**src/rtl/wb_io_ctrl_pkg.sv**
```systemverilog
// Shared constants for the Wishbone user-pad controller: register word offsets,
// default pad count and the output-enable reset pattern.
package wb_io_ctrl_pkg;

  localparam int NIO_DEF = 12;

  // Word indices as seen on wbs_adr_i[7:2]
  localparam logic [5:0] OFF_OUT   = 6'h00;
  localparam logic [5:0] OFF_OEB   = 6'h01;
  localparam logic [5:0] OFF_IN    = 6'h02;
  localparam logic [5:0] OFF_IEN   = 6'h03;
  localparam logic [5:0] OFF_ISTAT = 6'h04;
  localparam logic [5:0] OFF_ECNT  = 6'h05;

  localparam logic [31:0] OEB_RST = 32'hFFFF_FFFF;

  function automatic logic [31:0] byte_mask(input logic [3:0] be);
    logic [31:0] m;
    for (int b = 0; b < 4; b++) m[b*8 +: 8] = {8{be[b]}};
    return m;
  endfunction

endpackage

```
**src/rtl/wb_io_ctrl_io_sync_edge.sv**
```systemverilog
// Pad input synchronizer followed by one extra flop so that rising edges can be
// detected on the synchronized value.
module io_sync_edge
  import wb_io_ctrl_pkg::*;
#(
  parameter int NIO         = NIO_DEF,
  parameter int SYNC_STAGES = 2
) (
  input  logic           clk,
  input  logic           rst,
  input  logic [NIO-1:0] io_in,
  output logic [NIO-1:0] sync,
  output logic [NIO-1:0] rise
);

  logic [NIO-1:0] sync_d [SYNC_STAGES];
  logic [NIO-1:0] sync_q [SYNC_STAGES];
  logic [NIO-1:0] prev_d;
  logic [NIO-1:0] prev_q;

  always_comb begin
    sync_d[0] = io_in;
    for (int s = 1; s < SYNC_STAGES; s++) sync_d[s] = sync_q[s-1];
    prev_d = sync_q[SYNC_STAGES-1];
  end

  // prev clears to 0, so a pad already high at reset release reports one edge
  always_ff @(posedge clk or posedge rst) begin
    if (rst) begin
      for (int s = 0; s < SYNC_STAGES; s++) sync_q[s] <= '0;
      prev_q <= '0;
    end else begin
      for (int s = 0; s < SYNC_STAGES; s++) sync_q[s] <= sync_d[s];
      prev_q <= prev_d;
    end
  end

  assign sync = sync_q[SYNC_STAGES-1];
  assign rise = sync & ~prev_q;

endmodule

```
**src/rtl/wb_io_ctrl.sv**
```systemverilog
// Wishbone classic slave owning the user pads: output/enable registers, input
// readback, per-pin rising-edge flags with enable, edge counter and level irq.
module wb_io_ctrl
  import wb_io_ctrl_pkg::*;
#(
  parameter int          NIO         = NIO_DEF,
  parameter logic [31:0] BASE_ADDR   = 32'h3000_0000,
  parameter logic [31:0] ADDR_MASK   = 32'hFFFF_FF00,
  parameter int          SYNC_STAGES = 2
) (
  input  logic           wb_clk_i,
  input  logic           wb_rst_i,
  input  logic           wbs_cyc_i,
  input  logic           wbs_stb_i,
  input  logic           wbs_we_i,
  input  logic [3:0]     wbs_sel_i,
  input  logic [31:0]    wbs_adr_i,
  input  logic [31:0]    wbs_dat_i,
  output logic           wbs_ack_o,
  output logic [31:0]    wbs_dat_o,
  input  logic [NIO-1:0] io_in,
  output logic [NIO-1:0] io_out,
  output logic [NIO-1:0] io_oeb,
  output logic           irq
);

  logic [NIO-1:0] sync;
  logic [NIO-1:0] rise;

  io_sync_edge #(
    .NIO         (NIO),
    .SYNC_STAGES (SYNC_STAGES)
  ) u_sync (
    .clk   (wb_clk_i),
    .rst   (wb_rst_i),
    .io_in (io_in),
    .sync  (sync),
    .rise  (rise)
  );

  logic           sel, req, wr, hit_en;
  logic [5:0]     off;
  logic [31:0]    lane_mask;
  logic [NIO-1:0] wmask, wdat;
  logic [31:0]    rdata;

  logic [NIO-1:0] out_d, out_q;
  logic [NIO-1:0] oeb_d, oeb_q;
  logic [NIO-1:0] ien_d, ien_q;
  logic [NIO-1:0] istat_d, istat_q;
  logic [15:0]    ecnt_d, ecnt_q;
  logic           irq_d, irq_q;
  logic           ack_d, ack_q;
  logic [31:0]    dat_d, dat_q;

  if (NIO < 32) begin : g_unused_hi
    logic unused_hi;
    assign unused_hi = ^{wbs_dat_i[31:NIO], lane_mask[31:NIO]};
  end

  always_comb begin
    sel       = wbs_cyc_i & wbs_stb_i & ((wbs_adr_i & ADDR_MASK) == BASE_ADDR);
    // A request still held while ack is up is the same transfer, not a new one
    req       = sel & ~ack_q;
    wr        = req & wbs_we_i;
    off       = wbs_adr_i[7:2];
    lane_mask = byte_mask(wbs_sel_i);
    wmask     = lane_mask[NIO-1:0];
    wdat      = wbs_dat_i[NIO-1:0];
    hit_en    = |(rise & ien_q);

    out_d   = out_q;
    oeb_d   = oeb_q;
    ien_d   = ien_q;
    istat_d = istat_q;
    ecnt_d  = ecnt_q;
    if (wr) begin
      case (off)
        OFF_OUT:   out_d   = (out_q & ~wmask) | (wdat & wmask);
        OFF_OEB:   oeb_d   = (oeb_q & ~wmask) | (wdat & wmask);
        OFF_IEN:   ien_d   = (ien_q & ~wmask) | (wdat & wmask);
        OFF_ISTAT: istat_d = istat_q & ~(wdat & wmask);
        OFF_ECNT:  ecnt_d  = '0;
        default:   ;
      endcase
    end
    // Applied after the bus write so a new edge beats a clear in the same cycle
    istat_d = istat_d | (rise & ien_q);
    ecnt_d  = ecnt_d + {15'd0, hit_en};

    rdata = '0;
    case (off)
      OFF_OUT:   rdata = 32'(out_q);
      OFF_OEB:   rdata = 32'(oeb_q);
      OFF_IN:    rdata = 32'(sync);
      OFF_IEN:   rdata = 32'(ien_q);
      OFF_ISTAT: rdata = 32'(istat_q);
      OFF_ECNT:  rdata = {16'd0, ecnt_q};
      default:   rdata = '0;
    endcase

    ack_d = req;
    dat_d = (req & ~wbs_we_i) ? rdata : '0;
    irq_d = |(istat_q & ien_q);
  end

  always_ff @(posedge wb_clk_i or posedge wb_rst_i) begin
    if (wb_rst_i) begin
      out_q   <= '0;
      oeb_q   <= OEB_RST[NIO-1:0];
      ien_q   <= '0;
      istat_q <= '0;
      ecnt_q  <= '0;
      irq_q   <= 1'b0;
      ack_q   <= 1'b0;
      dat_q   <= '0;
    end else begin
      out_q   <= out_d;
      oeb_q   <= oeb_d;
      ien_q   <= ien_d;
      istat_q <= istat_d;
      ecnt_q  <= ecnt_d;
      irq_q   <= irq_d;
      ack_q   <= ack_d;
      dat_q   <= dat_d;
    end
  end

  assign io_out    = out_q;
  assign io_oeb    = oeb_q;
  assign irq       = irq_q;
  assign wbs_ack_o = ack_q;
  assign wbs_dat_o = dat_q;

endmodule
```
**config.mk**
```make
export PLATFORM = ihp-sg13g2
export DESIGN_NAME = wb_io_ctrl
export DESIGN_NICKNAME = d
export VERILOG_FILES = /design/src/rtl/wb_io_ctrl_pkg.sv /design/src/rtl/wb_io_ctrl_io_sync_edge.sv /design/src/rtl/wb_io_ctrl.sv
export SDC_FILE = /design/constraint.sdc
export NUM_CORES = 1
export LEC_CHECK = 0
export ABC_AREA = 1
export BUFFER_PORTS_ARGS = -buffer_cell sg13g2_buf_4
export CORE_AREA = 20 20 165 168
export DETAILED_ROUTE_END_ITERATION = 16
export DIE_AREA = 0 0 185 188
export PLACE_DENSITY = 0.65
export SYNTH_ARGS = -nofsm -noshare
export SYNTH_HDL_FRONTEND = slang
export SYNTH_SLANG_ARGS = --single-unit
```
**constraint.sdc**
```tcl
create_clock -name wb_clk_i -period 7.42 [get_ports wb_clk_i]
set_clock_uncertainty 0.2 [all_clocks]
set_input_delay 1.113 -clock wb_clk_i [delete_from_list [all_inputs] [get_ports wb_clk_i]]
set_output_delay 1.113 -clock wb_clk_i [all_outputs]
set_load 0.01 [all_outputs]
```
==> run_results.csv, run 1 <==
group,metric,value,unit
run_status,run_status,"complete, but fails checks",
run_status,failed_checks,"negative hold slack, max-fanout violations",
critical_path,worstRegToRegCells,15,
clock_network,ctsResizeCount,0,
drt,ant_nets,0,
critical_path,start_kind,"input port",
finish,multi_input_area,2760,um2
floorplanning,io_pins,143,
critical_path,cp_cell_sequence,"buf_4, inv_1, nor3_1, nand2_1, nor2b_1, nand3_1, buf_1, nand4_1, nor3_2, nand4_1, nor3_2, nand4_1, nor3_2, nand3_1, nand2_1",
floorplanning,num_rows,38,
drt,routedWlPerCell,28.7,um
logic_synthesis,syn_area,9020,um2
placed_design,placed_area,10600,um2
floorplanning,die_y,188,um
hold_path,worstHoldEndpoint,"u_sync.sync[9]",
timing,tns,0,ns
logic_synthesis,netlist.area_leader.share,0.641,
global_route,groute.usage.overall,0.0777,
floorplanning,taps,0,
timing,hold_viol_final,1,
hold_path,hold_start,"u_sync.sync_d[9]",
timing,fin_crit,3.28,ns
global_route,grt_pass1_vias,4373,
timing,relSlewSlack,0.826,
finish,drive_above_1_share,0.223,
timing,worst_hold_slack,-0.00341,ns
logic_synthesis,ys_warn_count,1,
drt,num_vias,4096,
finish,seqCellArea,5780,um2
timing,drv_fanout,1,
critical_path,r2r-end,"ecnt_q[15]",
logic_synthesis,synth.most_common_cell,"dfrbpq_1",
critical_path,required,7.46,ns
clock_network,clk_pin_slew,0.02,ns
finish,insertedDiodeCount,0,
global_route,grt_pass1_wl,30500,um
finish,post-route-util,0.596,
timing,tightest_slew,0.437,ns
logic_synthesis,synth.area.top_cells,"dfrbpq_1 64%, nand2_1 8.3%, o21ai_1 4.4%, inv_1 3.0%, nor2_1 3.0%",
finish,areaGrowthSynthToFinish,37.0,%
timing,rsz0062_at_grt,"false",
logic_synthesis,synth_ff_type,"dfrbpq_1",
critical_path,critPathCaptureType,"register",
floorplanning,die_area,34800,um2
clock_network,clkSinkCount,118,
global_route,grt_overflow,0,
logic_synthesis,synth_top_cell_by_area,"dfrbpq_1",
placed_design,hpwl,15000,um
run,cap_violations,0,
critical_path,critPathMaxFanout,8,
drt,finalWirelength,19900,um
hold_path,worstHoldPathCells,0,
logic_synthesis,synth_common_cells,"118 x dfrbpq_1, 103 x nand2_1, 50 x inv_1, 44 x o21ai_1, 37 x nor2_1",
drt,drc,0,
floorplanning,die_w,185,um
clock_network,clockRootBuffer,"buf_8",
critical_path,cp.arrival,3.32,ns
global_route,grt_max_degree,17,
placed_design,gp_congestion,0.521,
clock_network,cts_tree,"built",
drt,drtIter0Drc,238,
critical_path,r2r-start,"wbs_ack_o",
finish,fin_area,12400,um2
drt,drtPass1Iterations,4,
drt,viasPerCell,5.89,
placed_design,io_buffers,102,
logic_synthesis,synth.avg_cell_area,17.9,um2
critical_path,r2r_setup_slack,4.94,ns
critical_path,critPathKind,"in2reg",
power_and_ir_drop,powerDensity,144,nW/um2
logic_synthesis,ys_types,22,
timing,fmax,305,MHz
critical_path,crit_path_max_incr_delay,0.28,ns
timing,fin_crit_sh,0.441,
finish,n_fill_cell,1082,
logic_synthesis,synth-seq-cells,118,
hold_path,hold_path.class,"reg2reg",
logic_synthesis,yosysSeqAreaShare,0.641,
critical_path,crit_path_top_delay_cell,"nand4_1",
timing,drv_slew,0,
floorplanning,core_area,20800,um2
floorplanning,start_util,0.435,
timing,finalSetupViolCount,0,
clock_network,cts_made_buffers,49,
clock_network,h-tree-depth,5,
power_and_ir_drop,power.leakage,0.623,uW
finish,nets,772,
clock_network,clk_latency,0.37,ns
clock_network,cts_max_path_buffers,3,
logic_synthesis,netlist_instances,505,
global_route,antenna_found_initial,0,
power_and_ir_drop,vdd_drop_max,0.00186,V
-- worst max-delay path by stage --
stage	startpoint	end	slack [ns]	depth (start not counted)
floorplan	wb_rst_i	ecnt_q[0]	3.88	1
global route	wbs_adr_i[2]	ecnt_q[15]	3.91	16
detailed placement	wbs_adr_i[2]	ecnt_q[15]	3.79	16
finish	wbs_adr_i[2]	ecnt_q[15]	4.14	15
global placement	wbs_adr_i[2]	ecnt_q[15]	3.87	15
CTS	wbs_adr_i[2]	ecnt_q[15]	4.16	15
-- flip-flops by register name (all words and copies together), names as in the netlist --
register       cells
ecnt_q            16
ien_q             12
io_oeb            12
io_out            12
irq                1
istat_q           12
u_sync.prev_q     12
u_sync.sync       12
u_sync.sync_d     12
wbs_ack_o          1
wbs_dat_o         16
-- cell usage in the layout (no fill, tap or decap), types with 20 or more instances in the layout --
cell type / synthesis / final
dfrbpq_1: 118 / 118
nand2_1: 103 / 103
buf_4: 0 / 102
inv_1: 50 / 60
o21ai_1: 44 / 44
nor2_1: 37 / 37
buf_8: 0 / 33
buf_1: 28 / 32
a21oi_1: 23 / 23
nor2b_1: 20 / 20
-- critical path: cells and delay by family --
family                 cells  cell delay [ns]
buffers and inverters      3             0.29
and+or+nand+nor           12             1.93
-- metal layers --
layer | wire length [um] | track usage | part of all wire
Metal2 | 10000 | 0.192 | 0.50
Metal3 | 8860 | 0.123 | 0.45
Metal4 | 1010 | 0.00228 | 0.051
Metal5 | 0 | 0 | 0
-- area by class of cell --
| class | instances | area share |
|---|---|---|
| clock buffer | 49 | 0.122 |
| tie | 16 | 0.00940 |
| sequential | 118 | 0.468 |
| timing repair buffer | 144 | 0.152 |
| clock inverter | 10 | 0.00440 |
| multi-input combinational | 308 | 0.223 |
| inverter | 50 | 0.0220 |
-- kinds of logic after synthesis --
family / count (synthesis) / share of synthesized area
buffers and inverters: 78 / 0.0527
DFF: 118 / 0.641
xor gates and xnor gates: 7 / 0.0113
and+or+nand+nor: 208 / 0.190
other: 1 / 0.000805
AOI/OAI and AO/OA: 93 / 0.104
-- metrics by stage --
stage	total power [uW]	cells	hold WS, ns	worst slack, ns
finish	1790	695	-0.00341	4.14
global route	1830	695	0.00408	3.91
CTS	1790	695	0.00409	4.16
detailed placement	900	626	-0.0158	3.79
global placement	899	626	-0.0149	3.87
floorplan	880	520	-0.0164	3.88
-- what timing repair did --
action | 4_1_cts | 5_1_grt
setup buffers | 0 | 0
endpoints found under the hold margin | 10 | 0
endpoints found under the setup margin | 0 | 0
hold buffers | 10 | 0
-- power breakdown --
| part | switching (uW) | internal, uW |
|---|---|---|
| Clock | 246 | 641 |
| Sequential | 2.48 | 852 |
| Combinational | 19.2 | 23.5 |
| Total | 268 | 1520 |
Note: power is estimated with default switching activity, not from simulation.
==> run 2, diff against run 1 <==
--- a/config.mk
+++ b/config.mk
@@ -10,7 +10,7 @@
 export CORE_AREA = 20 20 165 168
 export DETAILED_ROUTE_END_ITERATION = 16
 export DIE_AREA = 0 0 185 188
-export PLACE_DENSITY = 0.65
+export PLACE_DENSITY = 0.67
 export SYNTH_ARGS = -nofsm -noshare
 export SYNTH_HDL_FRONTEND = slang
 export SYNTH_SLANG_ARGS = --single-unit
==> constraint.sdc (replaced) <==
create_clock -name wb_clk_i -period 2.8 [get_ports wb_clk_i]
set_clock_uncertainty 0.2 [all_clocks]
set_input_delay 0.42 -clock wb_clk_i [delete_from_list [all_inputs] [get_ports wb_clk_i]]
set_output_delay 0.42 -clock wb_clk_i [all_outputs]
set_load 0.01 [all_outputs]
==> run 2 against run 1 <==
The run still ends with negative hold slack, max-fanout violations unresolved. Combinational power grew to 2.9 times the previous value. Sequential cell count stayed put. Cell area grew 1.8%. Clock power grew to 2.7 times the previous value. Non-clock buffer count grew 16. Die area stayed put. Highest routed layer unchanged. Setup slack worse by 3.7 ns. Register-to-register slack lost 4.5 ns. Sequential share of layout area decreased by 0.85 points.
==> run_results.csv, run 2 (synthesis results as in run 1) <==
group,metric,value,unit
floorplanning,core_area,20800,um2
timing,drv_fanout,1,
placed_design,place_ws,0.294,ns
timing,tightest_slew,0.360,ns
timing,tns,0,ns
timing,rsz0062_at_grt,"false",
clock_network,clk_latency,0.36,ns
drt,num_vias,4168,
critical_path,required,2.84,ns
critical_path,critPathTopFamily,"simple AND/OR/NAND/NOR gates",
placed_design,io_buffers,102,
clock_network,h-tree-depth,5,
finish,final_cell_mix,"118 x dfrbpq_1, 103 x nand2_1, 102 x buf_4",
floorplanning,num_rows,38,
placed_design,gp_congestion,0.533,
critical_path,cp.arrival,2.43,ns
drt,drtPass1Iterations,5,
drt,routedWlPerCell,28.2,um
finish,areaGrowthSynthToFinish,39.6,%
global_route,groute.usage.overall,0.0784,
clock_network,cts_made_buffers,49,
clock_network,cts_tree,"built",
hold_path,hold_path.class,"reg2reg",
timing,fmax,419,MHz
floorplanning,start_util,0.435,
clock_network,ctsResizeCount,0,
drt,drtIter0Drc,185,
run,cap_violations,0,
timing,fin_crit,2.39,ns
critical_path,cp_cell_sequence,"nand3b_1, nand2_1, nor2_1, nand3_1, nand4_1, nor3_2, nand4_1, nor3_2, nand4_1, nor3_2, nand3_1, nand2_1",
finish,post-route-util,0.607,
timing,drv_slew,0,
critical_path,crit_path_top_delay_cell,"nand4_1",
timing,finalSetupViolCount,0,
finish,insertedDiodeCount,0,
timing,fin_ws,0.412,ns
drt,finalWirelength,20100,um
critical_path,critPathCaptureType,"register",
critical_path,crit_buf_inv,0,
global_route,grt_pass1_vias,4293,
drt,ant_nets,0,
global_route,antenna_found_initial,0,
critical_path,crit_path_max_incr_delay,0.28,ns
clock_network,cts_max_path_buffers,3,
drt,viasPerCell,5.86,
clock_network,clkSinkCount,118,
floorplanning,die_area,34800,um2
clock_network,clk_pin_slew,0.02,ns
drt,drc,0,
floorplanning,die_w,185,um
finish,layout_commonest_cell,"dfrbpq_1",
timing,hold_viol_final,1,
placed_design,hpwl,15200,um
critical_path,start_kind,"register",
floorplanning,die_y,188,um
clock_network,postCtsSetupBuffers,0,
floorplanning,taps,0,
power_and_ir_drop,powerDensity,377,nW/um2
power_and_ir_drop,power.leakage,0.624,uW
floorplanning,io_pins,143,
critical_path,critPathKind,"reg2reg",
global_route,grt_pass1_wl,30700,um
power_and_ir_drop,vdd_drop_max,0.0160,V
timing,worst_hold_slack,-0.000562,ns
critical_path,critPathMaxFanout,4,
global_route,grt_overflow,0,
finish,drive_above_1_share,0.221,
run_status,run_status,"complete, but fails checks",
timing,fin_crit_sh,0.853,
clock_network,clockRootBuffer,"buf_8",
global_route,grt_max_degree,17,
run_status,failed_checks,"negative hold slack, max-fanout violations",
finish,nets,788,
timing,relSlewSlack,0.856,
run 2: area by class of cell:
class	count	area (um2)
fill	1020	8160
sequential	118	5780
multi-input combinational	308	2760
timing repair buffer	160	2100
clock buffer	49	1500
inverter	50	274
tie	16	116
clock inverter	10	54.4
run 2: stage by stage:
stage | cell area (um2) | total power, uW | cells
2_1_floorplan | 9130 | 2320 | 520
3_3_place_gp | 10700 | 2380 | 630
3_5_place_dp | 10700 | 2380 | 630
4_1_cts | 12600 | 4760 | 710
5_1_grt | 12600 | 4860 | 711
6_report | 12600 | 4750 | 711
run 2: worst paths after layout:
| path | slack (ns) | startpoint | endpoint | depth (start not counted) |
|---|---|---|---|---|
| setup / recovery | 0.41 | ien_q[6] | ecnt_q[15] | 12 |
| hold / removal | -0.0006 | u_sync.sync_d[7] | u_sync.sync[7] | 0 |
| setup reg to reg | 0.41 | ien_q[6] | ecnt_q[15] | 12 |
| hold reg to reg | -0.0006 | u_sync.sync_d[7] | u_sync.sync[7] | 0 |
| max in group asynchronous | 1.55 | wb_rst_i | wbs_ack_o | 5 |
| min in group asynchronous | 0.13 | wb_rst_i | u_sync.sync[2] | 2 |
run 2: power by group:
part,total (uW),internal [uW],switching [uW]
Sequential,2260,2260,6.26
Clock,2360,1700,657
Combinational,125,71.8,53.1
Total,4750,4030,717
run 2: metal layers:
| metal | global-route usage | vias up | routed length (um) |
|---|---|---|---|
| Metal4 | 0.00241 | 0 | 775 |
| Metal2 | 0.187 | 1920 | 9860 |
| Metal3 | 0.130 | 105 | 9440 |
| Metal5 | 0 | - | 0 |
| Metal1 | - | 2143 | - |
run 2: worst register-to-register path: stages (launching register included):
cell	delay (ns)
dfrbpq_1	0.23
nand3b_1	0.17
nand2_1	0.06
nor2_1	0.05
nand3_1	0.08
nand4_1	0.27
nor3_2	0.22
nand4_1	0.23
nor3_2	0.16
nand4_1	0.28
nor3_2	0.17
nand3_1	0.10
nand2_1	0.05
run 2: timing repair:
item | in CTS | in global routing
endpoints found under the hold margin | 21 | 1
hold buffers | 21 | 1
endpoints found under the setup margin | 0 | 0
